## src/rtl/can_bit_destuffer.sv

```systemverilog
// CAN / CAN-FD bit destuffer: strips dynamic and fixed stuff bits from the sampled
// bit stream, flags stuff-rule violations and counts dynamic stuff bits modulo 8.
module can_bit_destuffer #(
    parameter int STUFF_LEN = 5,
    parameter int FIXED_LEN = 4,
    parameter int CNT_W     = $clog2(16)
) (
    input  logic       clk,
    input  logic       reset,
    input  logic       sp,
    input  logic       rx,
    input  logic       restart,
    input  logic       stuff_en,
    input  logic       fixed_mode,
    output logic       bit_valid,
    output logic       bit_out,
    output logic       stuff_bit,
    output logic       stuff_err,
    output logic       err_flag,
    output logic [2:0] stuff_cnt
);

    localparam logic [CNT_W-1:0] STUFF_LEN_C = CNT_W'(STUFF_LEN);
    localparam logic [CNT_W-1:0] FIXED_LEN_C = CNT_W'(FIXED_LEN);

    typedef enum logic {ST_RUN, ST_ERROR} state_t;

    state_t           state_q;
    logic             last_bit_q;
    logic             pending_q;
    logic             fixed_prev_q;
    logic [CNT_W-1:0] run_q;
    logic [CNT_W-1:0] fixed_cnt_q;
    logic [CNT_W-1:0] run_d;
    logic             bit_valid_q;
    logic             bit_out_q;
    logic             stuff_bit_q;
    logic             stuff_err_q;
    logic             err_flag_q;
    logic [2:0]       stuff_cnt_q;

    function automatic logic [CNT_W-1:0] sat_inc(input logic [CNT_W-1:0] v);
        return (v == {CNT_W{1'b1}}) ? v : v + 1'b1;
    endfunction

    // Run length after accepting rx as a data bit.
    always_comb begin
        run_d = 1;
        if (rx == last_bit_q)
            run_d = sat_inc(run_q);
    end

    always_ff @(posedge clk) begin
        if (!reset) begin
            state_q      <= ST_RUN;
            last_bit_q   <= 1'b1;
            pending_q    <= 1'b0;
            fixed_prev_q <= 1'b0;
            run_q        <= '0;
            fixed_cnt_q  <= '0;
            bit_valid_q  <= 1'b0;
            bit_out_q    <= 1'b0;
            stuff_bit_q  <= 1'b0;
            stuff_err_q  <= 1'b0;
            err_flag_q   <= 1'b0;
            stuff_cnt_q  <= '0;
        end else begin
            bit_valid_q <= 1'b0;
            stuff_bit_q <= 1'b0;
            stuff_err_q <= 1'b0;
            if (restart) begin
                state_q      <= ST_RUN;
                last_bit_q   <= 1'b1;
                pending_q    <= 1'b0;
                fixed_prev_q <= 1'b0;
                run_q        <= '0;
                fixed_cnt_q  <= '0;
                err_flag_q   <= 1'b0;
                stuff_cnt_q  <= '0;
            end else if (sp && state_q == ST_RUN) begin
                if (!stuff_en) begin
                    bit_valid_q  <= 1'b1;
                    bit_out_q    <= rx;
                    last_bit_q   <= rx;
                    run_q        <= '0;
                    pending_q    <= 1'b0;
                    fixed_cnt_q  <= '0;
                    fixed_prev_q <= 1'b0;
                end else if (fixed_mode) begin
                    // First bit after entering fixed mode, or every FIXED_LEN+1th, is a stuff bit.
                    fixed_prev_q <= 1'b1;
                    run_q        <= '0;
                    pending_q    <= 1'b0;
                    if (!fixed_prev_q || fixed_cnt_q >= FIXED_LEN_C) begin
                        if (rx == last_bit_q) begin
                            stuff_err_q <= 1'b1;
                            err_flag_q  <= 1'b1;
                            state_q     <= ST_ERROR;
                        end else begin
                            stuff_bit_q <= 1'b1;
                            last_bit_q  <= rx;
                            fixed_cnt_q <= '0;
                        end
                    end else begin
                        bit_valid_q <= 1'b1;
                        bit_out_q   <= rx;
                        last_bit_q  <= rx;
                        fixed_cnt_q <= sat_inc(fixed_cnt_q);
                    end
                end else begin
                    fixed_prev_q <= 1'b0;
                    fixed_cnt_q  <= '0;
                    if (pending_q) begin
                        if (rx == last_bit_q) begin
                            stuff_err_q <= 1'b1;
                            err_flag_q  <= 1'b1;
                            state_q     <= ST_ERROR;
                        end else begin
                            // The stuff bit opens the next run.
                            stuff_bit_q <= 1'b1;
                            stuff_cnt_q <= stuff_cnt_q + 3'd1;
                            run_q       <= CNT_W'(1);
                            last_bit_q  <= rx;
                            pending_q   <= 1'b0;
                        end
                    end else begin
                        bit_valid_q <= 1'b1;
                        bit_out_q   <= rx;
                        last_bit_q  <= rx;
                        run_q       <= run_d;
                        pending_q   <= (run_d == STUFF_LEN_C);
                    end
                end
            end
        end
    end

    assign bit_valid = bit_valid_q;
    assign bit_out   = bit_out_q;
    assign stuff_bit = stuff_bit_q;
    assign stuff_err = stuff_err_q;
    assign err_flag  = err_flag_q;
    assign stuff_cnt = stuff_cnt_q;

endmodule

```

## config.mk

```make
export PLATFORM = ihp-sg13g2
export DESIGN_NAME = can_bit_destuffer
export DESIGN_NICKNAME = d
export VERILOG_FILES = /design/src/rtl/can_bit_destuffer.sv
export SDC_FILE = /design/constraint.sdc
export NUM_CORES = 1
export LEC_CHECK = 0
export BUFFER_PORTS_ARGS = -buffer_cell sg13g2_buf_2
export CAP_MARGIN = 20
export CORE_MARGIN = 20
export CORE_UTILIZATION = 25
export CTS_BUF_LIST = sg13g2_buf_16
export DETAILED_ROUTE_END_ITERATION = 10
export MAX_ROUTING_LAYER = Metal4
export SETUP_SLACK_MARGIN = 0.4
export SLEW_MARGIN = 10
export SYNTH_ARGS = -nofsm -noshare
export SYNTH_HDL_FRONTEND = slang
export SYNTH_SLANG_ARGS = --single-unit
```

## constraint.sdc

```tcl
create_clock -name clk -period 1.1 [get_ports clk]
set_clock_uncertainty 0.1 [all_clocks]
set_input_delay 0.165 -clock clk [delete_from_list [all_inputs] [get_ports clk]]
set_output_delay 0.165 -clock clk [all_outputs]
set_load 0.01 [all_outputs]
```

## ihp-sg13g2_excerpts/config.mk

```make
# From ihp-sg13g2/config.mk (excerpt)
# The design's config.mk overrides what is set with ?=.
export DONT_USE_CELLS += \
sg13g2_lgcp_1 \
sg13g2_sighold \
sg13g2_slgcp_1 \
sg13g2_dfrbp_2
export CORE_MARGIN ?= 17.5
export PLACE_DENSITY ?= 0.65
export MIN_ROUTING_LAYER    ?= Metal2
export MAX_ROUTING_LAYER    ?= Metal5
```

## ihp-sg13g2_excerpts/tech.lef

```lef
# From ihp-sg13g2/lef/sg13g2_tech.lef (excerpt)
LAYER Metal2
  TYPE ROUTING ;
  DIRECTION VERTICAL ;
  PITCH 0.48 ;
  WIDTH 0.20 ;
END Metal2
LAYER Metal3
  TYPE ROUTING ;
  DIRECTION HORIZONTAL ;
  PITCH 0.42 ;
  WIDTH 0.20 ;
END Metal3
LAYER Metal4
  TYPE ROUTING ;
  DIRECTION VERTICAL ;
  PITCH 0.48 ;
  WIDTH 0.20 ;
END Metal4
LAYER Metal5
  TYPE ROUTING ;
  DIRECTION HORIZONTAL ;
  PITCH 0.42 ;
  WIDTH 0.20 ;
END Metal5
# From ihp-sg13g2/lef/sg13g2_stdcell.lef (excerpt)
SITE CoreSite
  CLASS CORE ;
  SIZE 0.48 BY 3.78 ;
END CoreSite
```

## ihp-sg13g2_excerpts/setRC.tcl

```tcl
# From ihp-sg13g2/setRC.tcl (excerpt)
# kohm/um and pF/um, for estimates until the routed wires are extracted.
set_layer_rc -layer Metal2 -resistance 2.53519E-03 -capacitance 1.69121E-04
set_layer_rc -layer Metal3 -resistance 1.54329E-03 -capacitance 1.82832E-04
set_layer_rc -layer Metal4 -resistance 6.31424E-04 -capacitance 1.66454E-04
set_layer_rc -layer Metal5 -resistance 6.84051E-04 -capacitance 8.57431E-05
set_wire_rc -signal -resistance 2.07259E-03 -capacitance 1.73072E-04
set_wire_rc -clock -resistance 2.48603E-03 -capacitance 1.44812E-04
```

## ihp-sg13g2_excerpts/cells.lib

```liberty
/* An excerpt, not the whole library; the values are those that the flow read. Cells: for some kinds
   of gate, the type with the most instances after synthesis. It also covers part of the worst setup
   path after layout. Some of that path's arcs have their delay table, with only the index points
   near the path's slews and loads. Of an arc's conditions, only those that set its delay on the
   path are kept. Other cells, attributes and tables are omitted. */
/* ihp-sg13g2/lib/sg13g2_stdcell_typ_1p20V_25C.lib */
library (sg13g2_stdcell_typ_1p20V_25C) {
  delay_model : table_lookup;
  capacitive_load_unit (1,pf);
  leakage_power_unit : "1pW";
  time_unit : "1ns";
  voltage_unit : "1V";
  nom_temperature : 25;
  nom_voltage : 1.2;
  operating_conditions (sg13g2_stdcell_typ_1p20V_25C) {
    process : 1;
    temperature : 25;
    voltage : 1.2;
  }
  lu_table_template (TIMING_DELAY_7x7ds1) {
    variable_1 : input_net_transition;
    variable_2 : total_output_net_capacitance;
  }
  cell (sg13g2_a21oi_1) {
    area : 9.072;
    cell_leakage_power : 114.477;
    pin (Y) {
      direction : "output";
      function : "!((A1*A2)+B1)";
    }
    pin (A1) {
      direction : "input";
      capacitance : 0.00301392;
      rise_capacitance : 0.00298592;
      fall_capacitance : 0.00304192;
    }
    pin (A2) {
      direction : "input";
      capacitance : 0.00304949;
      rise_capacitance : 0.00309582;
      fall_capacitance : 0.00300316;
    }
    pin (B1) {
      direction : "input";
      capacitance : 0.00287829;
      rise_capacitance : 0.0029488;
      fall_capacitance : 0.00280779;
    }
  }
  cell (sg13g2_buf_2) {
    area : 9.072;
    pin (X) {
      direction : "output";
      function : "A";
      timing () {
        related_pin : "A";
        timing_sense : positive_unate;
        timing_type : combinational;
        cell_rise (TIMING_DELAY_7x7ds1) {
          index_1 ("0.0966, 0.174");
          index_2 ("0.001, 0.0468");
          values ( \
            "0.0935084, 0.164723", \
            "0.117733, 0.190429" \
          );
        }
      }
    }
    pin (A) {
      direction : "input";
      capacitance : 0.00261926;
      rise_capacitance : 0.002663;
      fall_capacitance : 0.00257552;
    }
  }
  cell (sg13g2_dfrbpq_1) {
    area : 48.9888;
    cell_leakage_power : 510.516;
    pin (Q) {
      direction : "output";
      function : "IQ";
    }
    pin (CLK) {
      direction : "input";
      capacitance : 0.00276968;
      rise_capacitance : 0.00296935;
      fall_capacitance : 0.00253673;
    }
    pin (D) {
      direction : "input";
      capacitance : 0.00141962;
      rise_capacitance : 0.00140953;
      fall_capacitance : 0.00142972;
    }
    pin (RESET_B) {
      direction : "input";
      capacitance : 0.00508666;
      rise_capacitance : 0.00509659;
      fall_capacitance : 0.00507838;
    }
    ff (IQ,IQN) {
      clear : "RESET_B'";
      clocked_on : "CLK";
      next_state : "D";
    }
  }
  cell (sg13g2_dfrbpq_2) {
    area : 50.8032;
    pin (Q) {
      direction : "output";
      function : "IQ";
      timing () {
        related_pin : "CLK";
        timing_sense : non_unate;
        timing_type : rising_edge;
        cell_fall (TIMING_DELAY_7x7ds1) {
          index_1 ("0.0186, 0.0966");
          index_2 ("0.001, 0.0468");
          values ( \
            "0.166796, 0.229169", \
            "0.204373, 0.266674" \
          );
        }
      }
    }
    pin (CLK) {
      direction : "input";
      capacitance : 0.00277906;
      rise_capacitance : 0.00297907;
      fall_capacitance : 0.00254571;
    }
    pin (D) {
      direction : "input";
      capacitance : 0.00142328;
      rise_capacitance : 0.00141333;
      fall_capacitance : 0.00143324;
    }
    pin (RESET_B) {
      direction : "input";
      capacitance : 0.00513072;
      rise_capacitance : 0.00514108;
      fall_capacitance : 0.00512209;
    }
    ff (IQ,IQN) {
      clear : "RESET_B'";
      clocked_on : "CLK";
      next_state : "D";
    }
  }
  cell (sg13g2_nand2_1) {
    area : 7.2576;
    cell_leakage_power : 81.2456;
    pin (Y) {
      direction : "output";
      function : "!(A*B)";
    }
    pin (A) {
      direction : "input";
      capacitance : 0.00288593;
      rise_capacitance : 0.00292764;
      fall_capacitance : 0.00284422;
    }
    pin (B) {
      direction : "input";
      capacitance : 0.00297812;
      rise_capacitance : 0.00309603;
      fall_capacitance : 0.0028602;
    }
  }
  cell (sg13g2_nor3_1) {
    area : 9.072;
    cell_leakage_power : 95.0841;
    pin (Y) {
      direction : "output";
      function : "!(A+B+C)";
    }
    pin (A) {
      direction : "input";
      capacitance : 0.00301098;
      rise_capacitance : 0.00297013;
      fall_capacitance : 0.00305182;
    }
    pin (B) {
      direction : "input";
      capacitance : 0.00302226;
      rise_capacitance : 0.00301265;
      fall_capacitance : 0.00303188;
    }
    pin (C) {
      direction : "input";
      capacitance : 0.00289876;
      rise_capacitance : 0.00297618;
      fall_capacitance : 0.00282134;
    }
  }
  cell (sg13g2_nor3_2) {
    area : 16.3296;
    pin (Y) {
      direction : "output";
      function : "!(A+B+C)";
      timing () {
        related_pin : "C";
        timing_sense : negative_unate;
        timing_type : combinational;
        cell_rise (TIMING_DELAY_7x7ds1) {
          index_1 ("0.0186, 0.0966");
          index_2 ("0.001, 0.0468, 0.078");
          values ( \
            "0.0462979, 0.253526, 0.390759", \
            "0.0695274, 0.282839, 0.420789" \
          );
        }
      }
    }
    pin (A) {
      direction : "input";
      capacitance : 0.00575969;
      rise_capacitance : 0.00569391;
      fall_capacitance : 0.00582547;
    }
    pin (B) {
      direction : "input";
      capacitance : 0.0057518;
      rise_capacitance : 0.00575015;
      fall_capacitance : 0.00575344;
    }
    pin (C) {
      direction : "input";
      capacitance : 0.00557185;
      rise_capacitance : 0.00574315;
      fall_capacitance : 0.00540054;
    }
  }
  cell (sg13g2_o21ai_1) {
    area : 9.072;
    cell_leakage_power : 126.64;
    pin (Y) {
      direction : "output";
      function : "!((A1+A2)*B1)";
    }
    pin (A1) {
      direction : "input";
      capacitance : 0.00337155;
      rise_capacitance : 0.00346418;
      fall_capacitance : 0.00327892;
    }
    pin (A2) {
      direction : "input";
      capacitance : 0.0033406;
      rise_capacitance : 0.00352754;
      fall_capacitance : 0.00315366;
    }
    pin (B1) {
      direction : "input";
      capacitance : 0.00320963;
      rise_capacitance : 0.00329962;
      fall_capacitance : 0.00311964;
    }
  }
  cell (sg13g2_xor2_1) {
    area : 14.5152;
    pin (X) {
      direction : "output";
      function : "(A^B)";
      timing () {
        related_pin : "B";
        timing_sense : positive_unate;
        timing_type : combinational;
        when : "!A";
        cell_fall (TIMING_DELAY_7x7ds1) {
          index_1 ("0.0186, 0.0966");
          index_2 ("0.001, 0.0234");
          values ( \
            "0.0809645, 0.141876", \
            "0.112178, 0.174534" \
          );
        }
      }
    }
    pin (A) {
      direction : "input";
      capacitance : 0.00574527;
      rise_capacitance : 0.00581365;
      fall_capacitance : 0.00567688;
    }
    pin (B) {
      direction : "input";
      capacitance : 0.00513561;
      rise_capacitance : 0.00521677;
      fall_capacitance : 0.00505445;
    }
  }
}
```

The excerpt's cells in the synthesized netlist --
Cells by type:
- dfrbpq_1 | count 19, area of all instances 930.8 um^2
- a21oi_1 | count 8, area of all instances 72.6 um^2
- nor3_1 | count 8, area of all instances 72.6 um^2
- o21ai_1 | count 8, area of all instances 72.6 um^2
- nand2_1 | count 8, area of all instances 58.1 um^2
- nor3_2 | count 1, area of all instances 16.3 um^2
- xor2_1 | count 1, area of all instances 14.5 um^2
- buf_2 | count 1, area of all instances 9.1 um^2
- other types (17) | count 53, area of all instances 522.5 um^2
- total | count 107, area of all instances 1769.0 um^2

Cell delays on the worst setup path of the routed design --
With extracted wires. A load is pins plus wire; the timer also models wire resistance, so a delay can differ from the table's value at that load.
Launch: path kind reg2reg, launch clock arrival 0.1312 ns
Arcs:
- dfrbpq_2 | timing arc CLK -> Q, edge in and out rise -> fall, input wire delay 0.0000 ns, input transition 0.0209 ns, output load 0.0112 pF, cell delay 0.1817 ns, output arrival 0.3129 ns
- xor2_1 | timing arc B -> X, edge in and out fall -> fall, input wire delay 0.0001 ns, input transition 0.0306 ns, output load 0.0202 pF, cell delay 0.1379 ns, output arrival 0.4509 ns
- buf_1 | timing arc A -> X, edge in and out fall -> fall, input wire delay 0.0002 ns, input transition 0.1320 ns, output load 0.0077 pF, cell delay 0.1116 ns, output arrival 0.5628 ns
- nor3_2 | timing arc C -> Y, edge in and out fall -> rise, input wire delay 0.0001 ns, input transition 0.0359 ns, output load 0.0094 pF, cell delay 0.0897 ns, output arrival 0.6525 ns
- buf_2 | timing arc A -> X, edge in and out rise -> rise, input wire delay 0.0001 ns, input transition 0.0993 ns, output load 0.0090 pF, cell delay 0.1067 ns, output arrival 0.7593 ns
- nand4_1 | timing arc A -> Y, edge in and out rise -> fall, input wire delay 0.0000 ns, input transition 0.0327 ns, output load 0.0067 pF, cell delay 0.1078 ns, output arrival 0.8672 ns
- a21oi_2 | timing arc A2 -> Y, edge in and out fall -> rise, input wire delay 0.0001 ns, input transition 0.1109 ns, output load 0.0019 pF, cell delay 0.0842 ns, output arrival 0.9514 ns
At the end point: arrival time 0.9515 ns, data required time 1.0107 ns, setup slack 0.0593 ns

==> results.toml <==
[power]
vdd_ir_drop_max_mv = 4.919
p_clk_frac = 0.449
p_switching_w = 0.0003063
pwr-share-seq = 0.479
power_density_nw_per_um2 = 728.3
intPower_w = 0.001684
power_frac_comb = 0.072
p_leak_nw = 259.2
swShare = 0.1539

[clocking]
numCtsBuffers = 5
cts-root-buf = "buf_16"
clk_latency_ps = 130
clock-sinks = 19
hold_buffers = 0
cts_tree = "done"
h-tree-depth = 2
clk_path_buf_depth = 2
path_clk_slew_ps = 20

[routing]
top_layer_used = "Metal4"
wl_metal2_um = 2253
routed_via_density = 5.027
drtAntennaViolNets = 0
drc_errors = 0
wirelength_um = 3539
wl_per_cell_um = 19.34
route.metal3.wl_um = 1198
wl_metal4_um = 87
dr.pass1.iters = 4
num_vias = 920
dr.first_iter.drc_count = 48

[global_route]
globalRouteOverflowTotal = 0
grt_pass1_vias = 942
grt_pass1_wl_um = 5594
grt_max_degree = 9
antenna_found_initial = 0
gr-usage-all-layers = 0.04505

[synthesis]
yosys.area.top_type = "dfrbpq_1"
synth_compound_area_frac = 0.1210
synth-main-ff-cell = "dfrbpq_1"
ys_seq_area_frac = 0.5262
synth_comb_area_leader = "simple AND/OR/NAND/NOR gates"
yosys.area.top_type_share = 0.5262
synthSimpleGateAreaFrac = 0.2564
yosys.cell_types.count = 25
syn_inst = 107
synthMuxAreaShare = 0.02051
yosys_warnings = 1
netlist_area_um2 = 1769
synth_xor_area_frac = 0.04103
synth_area_leaders = "dfrbpq_1, a21oi_1, nor3_1"
synth.avg_cell_area_um2 = 16.53
ys_ff_latch = 19

[run_status]
status = "complete, no violations"

[sta]
tightest_slew_ps = 199.5
rsz0062_at_grt = "yes"
holdWs_ps = 149.5
hold_viol = 0
fanout_violations = 0
period_minus_slack_ps = 1041
setup_viol = 0
drv_slew = 0
fmax_ghz = 0.9609
post-route-period-util = 0.9461
slew_headroom = 0.9204
setup_tns_ps = 0

[die]
taps = 0
die_h_um = 124.1
num_io_pins = 15
std_cell_rows = 21
die-area_um2 = 15410
core_area_um2 = 6630
start_util = 0.2668
fp.dieW_um = 124.1

[layout]
final_nets = 190
fill_cells = 421
instances_no_fill = 183
postLayoutCellArea_um2 = 2732
antenna_cells = 0
final_core_util = 0.4122
seq_area_um2 = 939.9
syn_to_final_growth_pct = 54.46
multi_input_area_um2 = 863.7
drive_gt1_frac = 0.2787

[setup_path]
path_max_fanout = 4
critPathLaunchType = "flip-flop"
critPathKind = "flip-flop to flip-flop"
reg2reg_depth = 6
crit_path_end_kind = "flip-flop"
reg2reg_to = "run_q[1]"
critPathRequiredTime_ps = 1010
worstPathArrival_ps = 950
reg2reg_from = "last_bit_q"
reg2reg_setup_slack_ps = 60
cp-endpoint = "run_q[1]"
setup.worst_path.start = "last_bit_q"

[hold_path]
hold_class = "input pin to flip-flop"

[run]
maxCapViolCount = 0

[placement]
dp.cells = 156
io_buffers = 14
dpl_cell_area_um2 = 2166
routabilityCongestion = 0.5744
dp_hpwl_um = 2527
how the worst min path moves through the flow:
stage	to	depth (start not counted)	from	slack [ps]
after floorplan	fixed_cnt_q[1]	2	fixed_cnt_q[1]	170
after global placement	err_flag	2	err_flag	170
after detailed placement	err_flag	2	err_flag	180
after CTS	state_q	3	sp	140
after global routing	state_q	3	sp	150
final	state_q	3	sp	150
through the flow:
| step | worst slack (ps) | power [W] |
|---|---|---|
| after floorplan | 180.3 | 0.001016 |
| after global placement | 0.4448 | 0.001055 |
| after detailed placement | -22.91 | 0.001057 |
| after CTS | 72.95 | 0.001993 |
| after global routing | -20.83 | 0.002045 |
| final | 59.27 | 0.001990 |
cells in the final DEF (no fill, tap or decap), drive strengths merged:
master  instances
tiehi          19
nor4            3
nand3           6
or2             2
nand2b          5
nor2            7
o21ai           8
inv             9
dfrbpq         19
a21oi           8
nand2           8
buf            58
mux2            2
xnor2           4
a21o            2
nor3            9
nand3b          2
nor2b           4
and2            2
xor2            1
a221oi          3
nand4           2
flip-flops by register name (all words and copies together) (netlist names):
| register | flops |
|---|---|
| state_q | 1 |
| bit_out | 1 |
| stuff_err | 1 |
| stuff_bit | 1 |
| pending_q | 1 |
| run_q | 4 |
| stuff_cnt | 3 |
| err_flag | 1 |
| last_bit_q | 1 |
| bit_valid | 1 |
| fixed_cnt_q | 3 |
| fixed_prev_q | 1 |
per-layer routing:
metal,vias to the layer above,track usage
Metal1,523,-
Metal5,-,-
Metal4,0,0
Metal3,15,0.04409
Metal2,382,0.09135
synth_stat cells (all sizes together), types with 3 or more instances:
cell and instances:
nor3 9, a221oi 3, dfrbpq 19, nor2b 4
inv 7, nor2 7, o21ai 8, a21oi 8
nand3 6, xnor2 4, nand2b 5, nor4 3
nand2 8
critical path, stage by stage (launching register included):
cell and delay (ps):
dfrbpq_2 180, xor2_1 140, buf_1 110, nor3_2 90
buf_2 110, nand4_1 110, a21oi_2 80
cells by family after synthesis:
logic type / count (synthesis)
compound gates: 21
xor+xnor: 5
buf+inv: 9
flops: 19
mux: 2
other cells: 1
simple gates: 50
power groups by stage:
stage	clock [W]	combinational (W)	sequential (W)
floorplan	0	0.0000565	0.000960
global placement	0	0.0000951	0.000960
detailed placement	0	0.0000967	0.000960
CTS	0.000911	0.000129	0.000954
global route	0.000936	0.000154	0.000954
finish	0.000893	0.000143	0.000954
repair_timing:
action                                  in CTS  in global routing
gates resized for setup                     19                 11
setup buffers                               12                  8
pin swaps                                   13                 11
endpoints found under the setup margin      21                 21
cell type report:
type | instances | area share
Sequential cell | 19 | 0.3440
Clock buffer | 5 | 0.08300
Multi-Input combinational cell | 78 | 0.3161
Inverter | 7 | 0.01394
Clock inverter | 2 | 0.003984
Tie cell | 19 | 0.05046
Timing Repair Buffer | 53 | 0.1886
(Power assumes the default switching activity.)
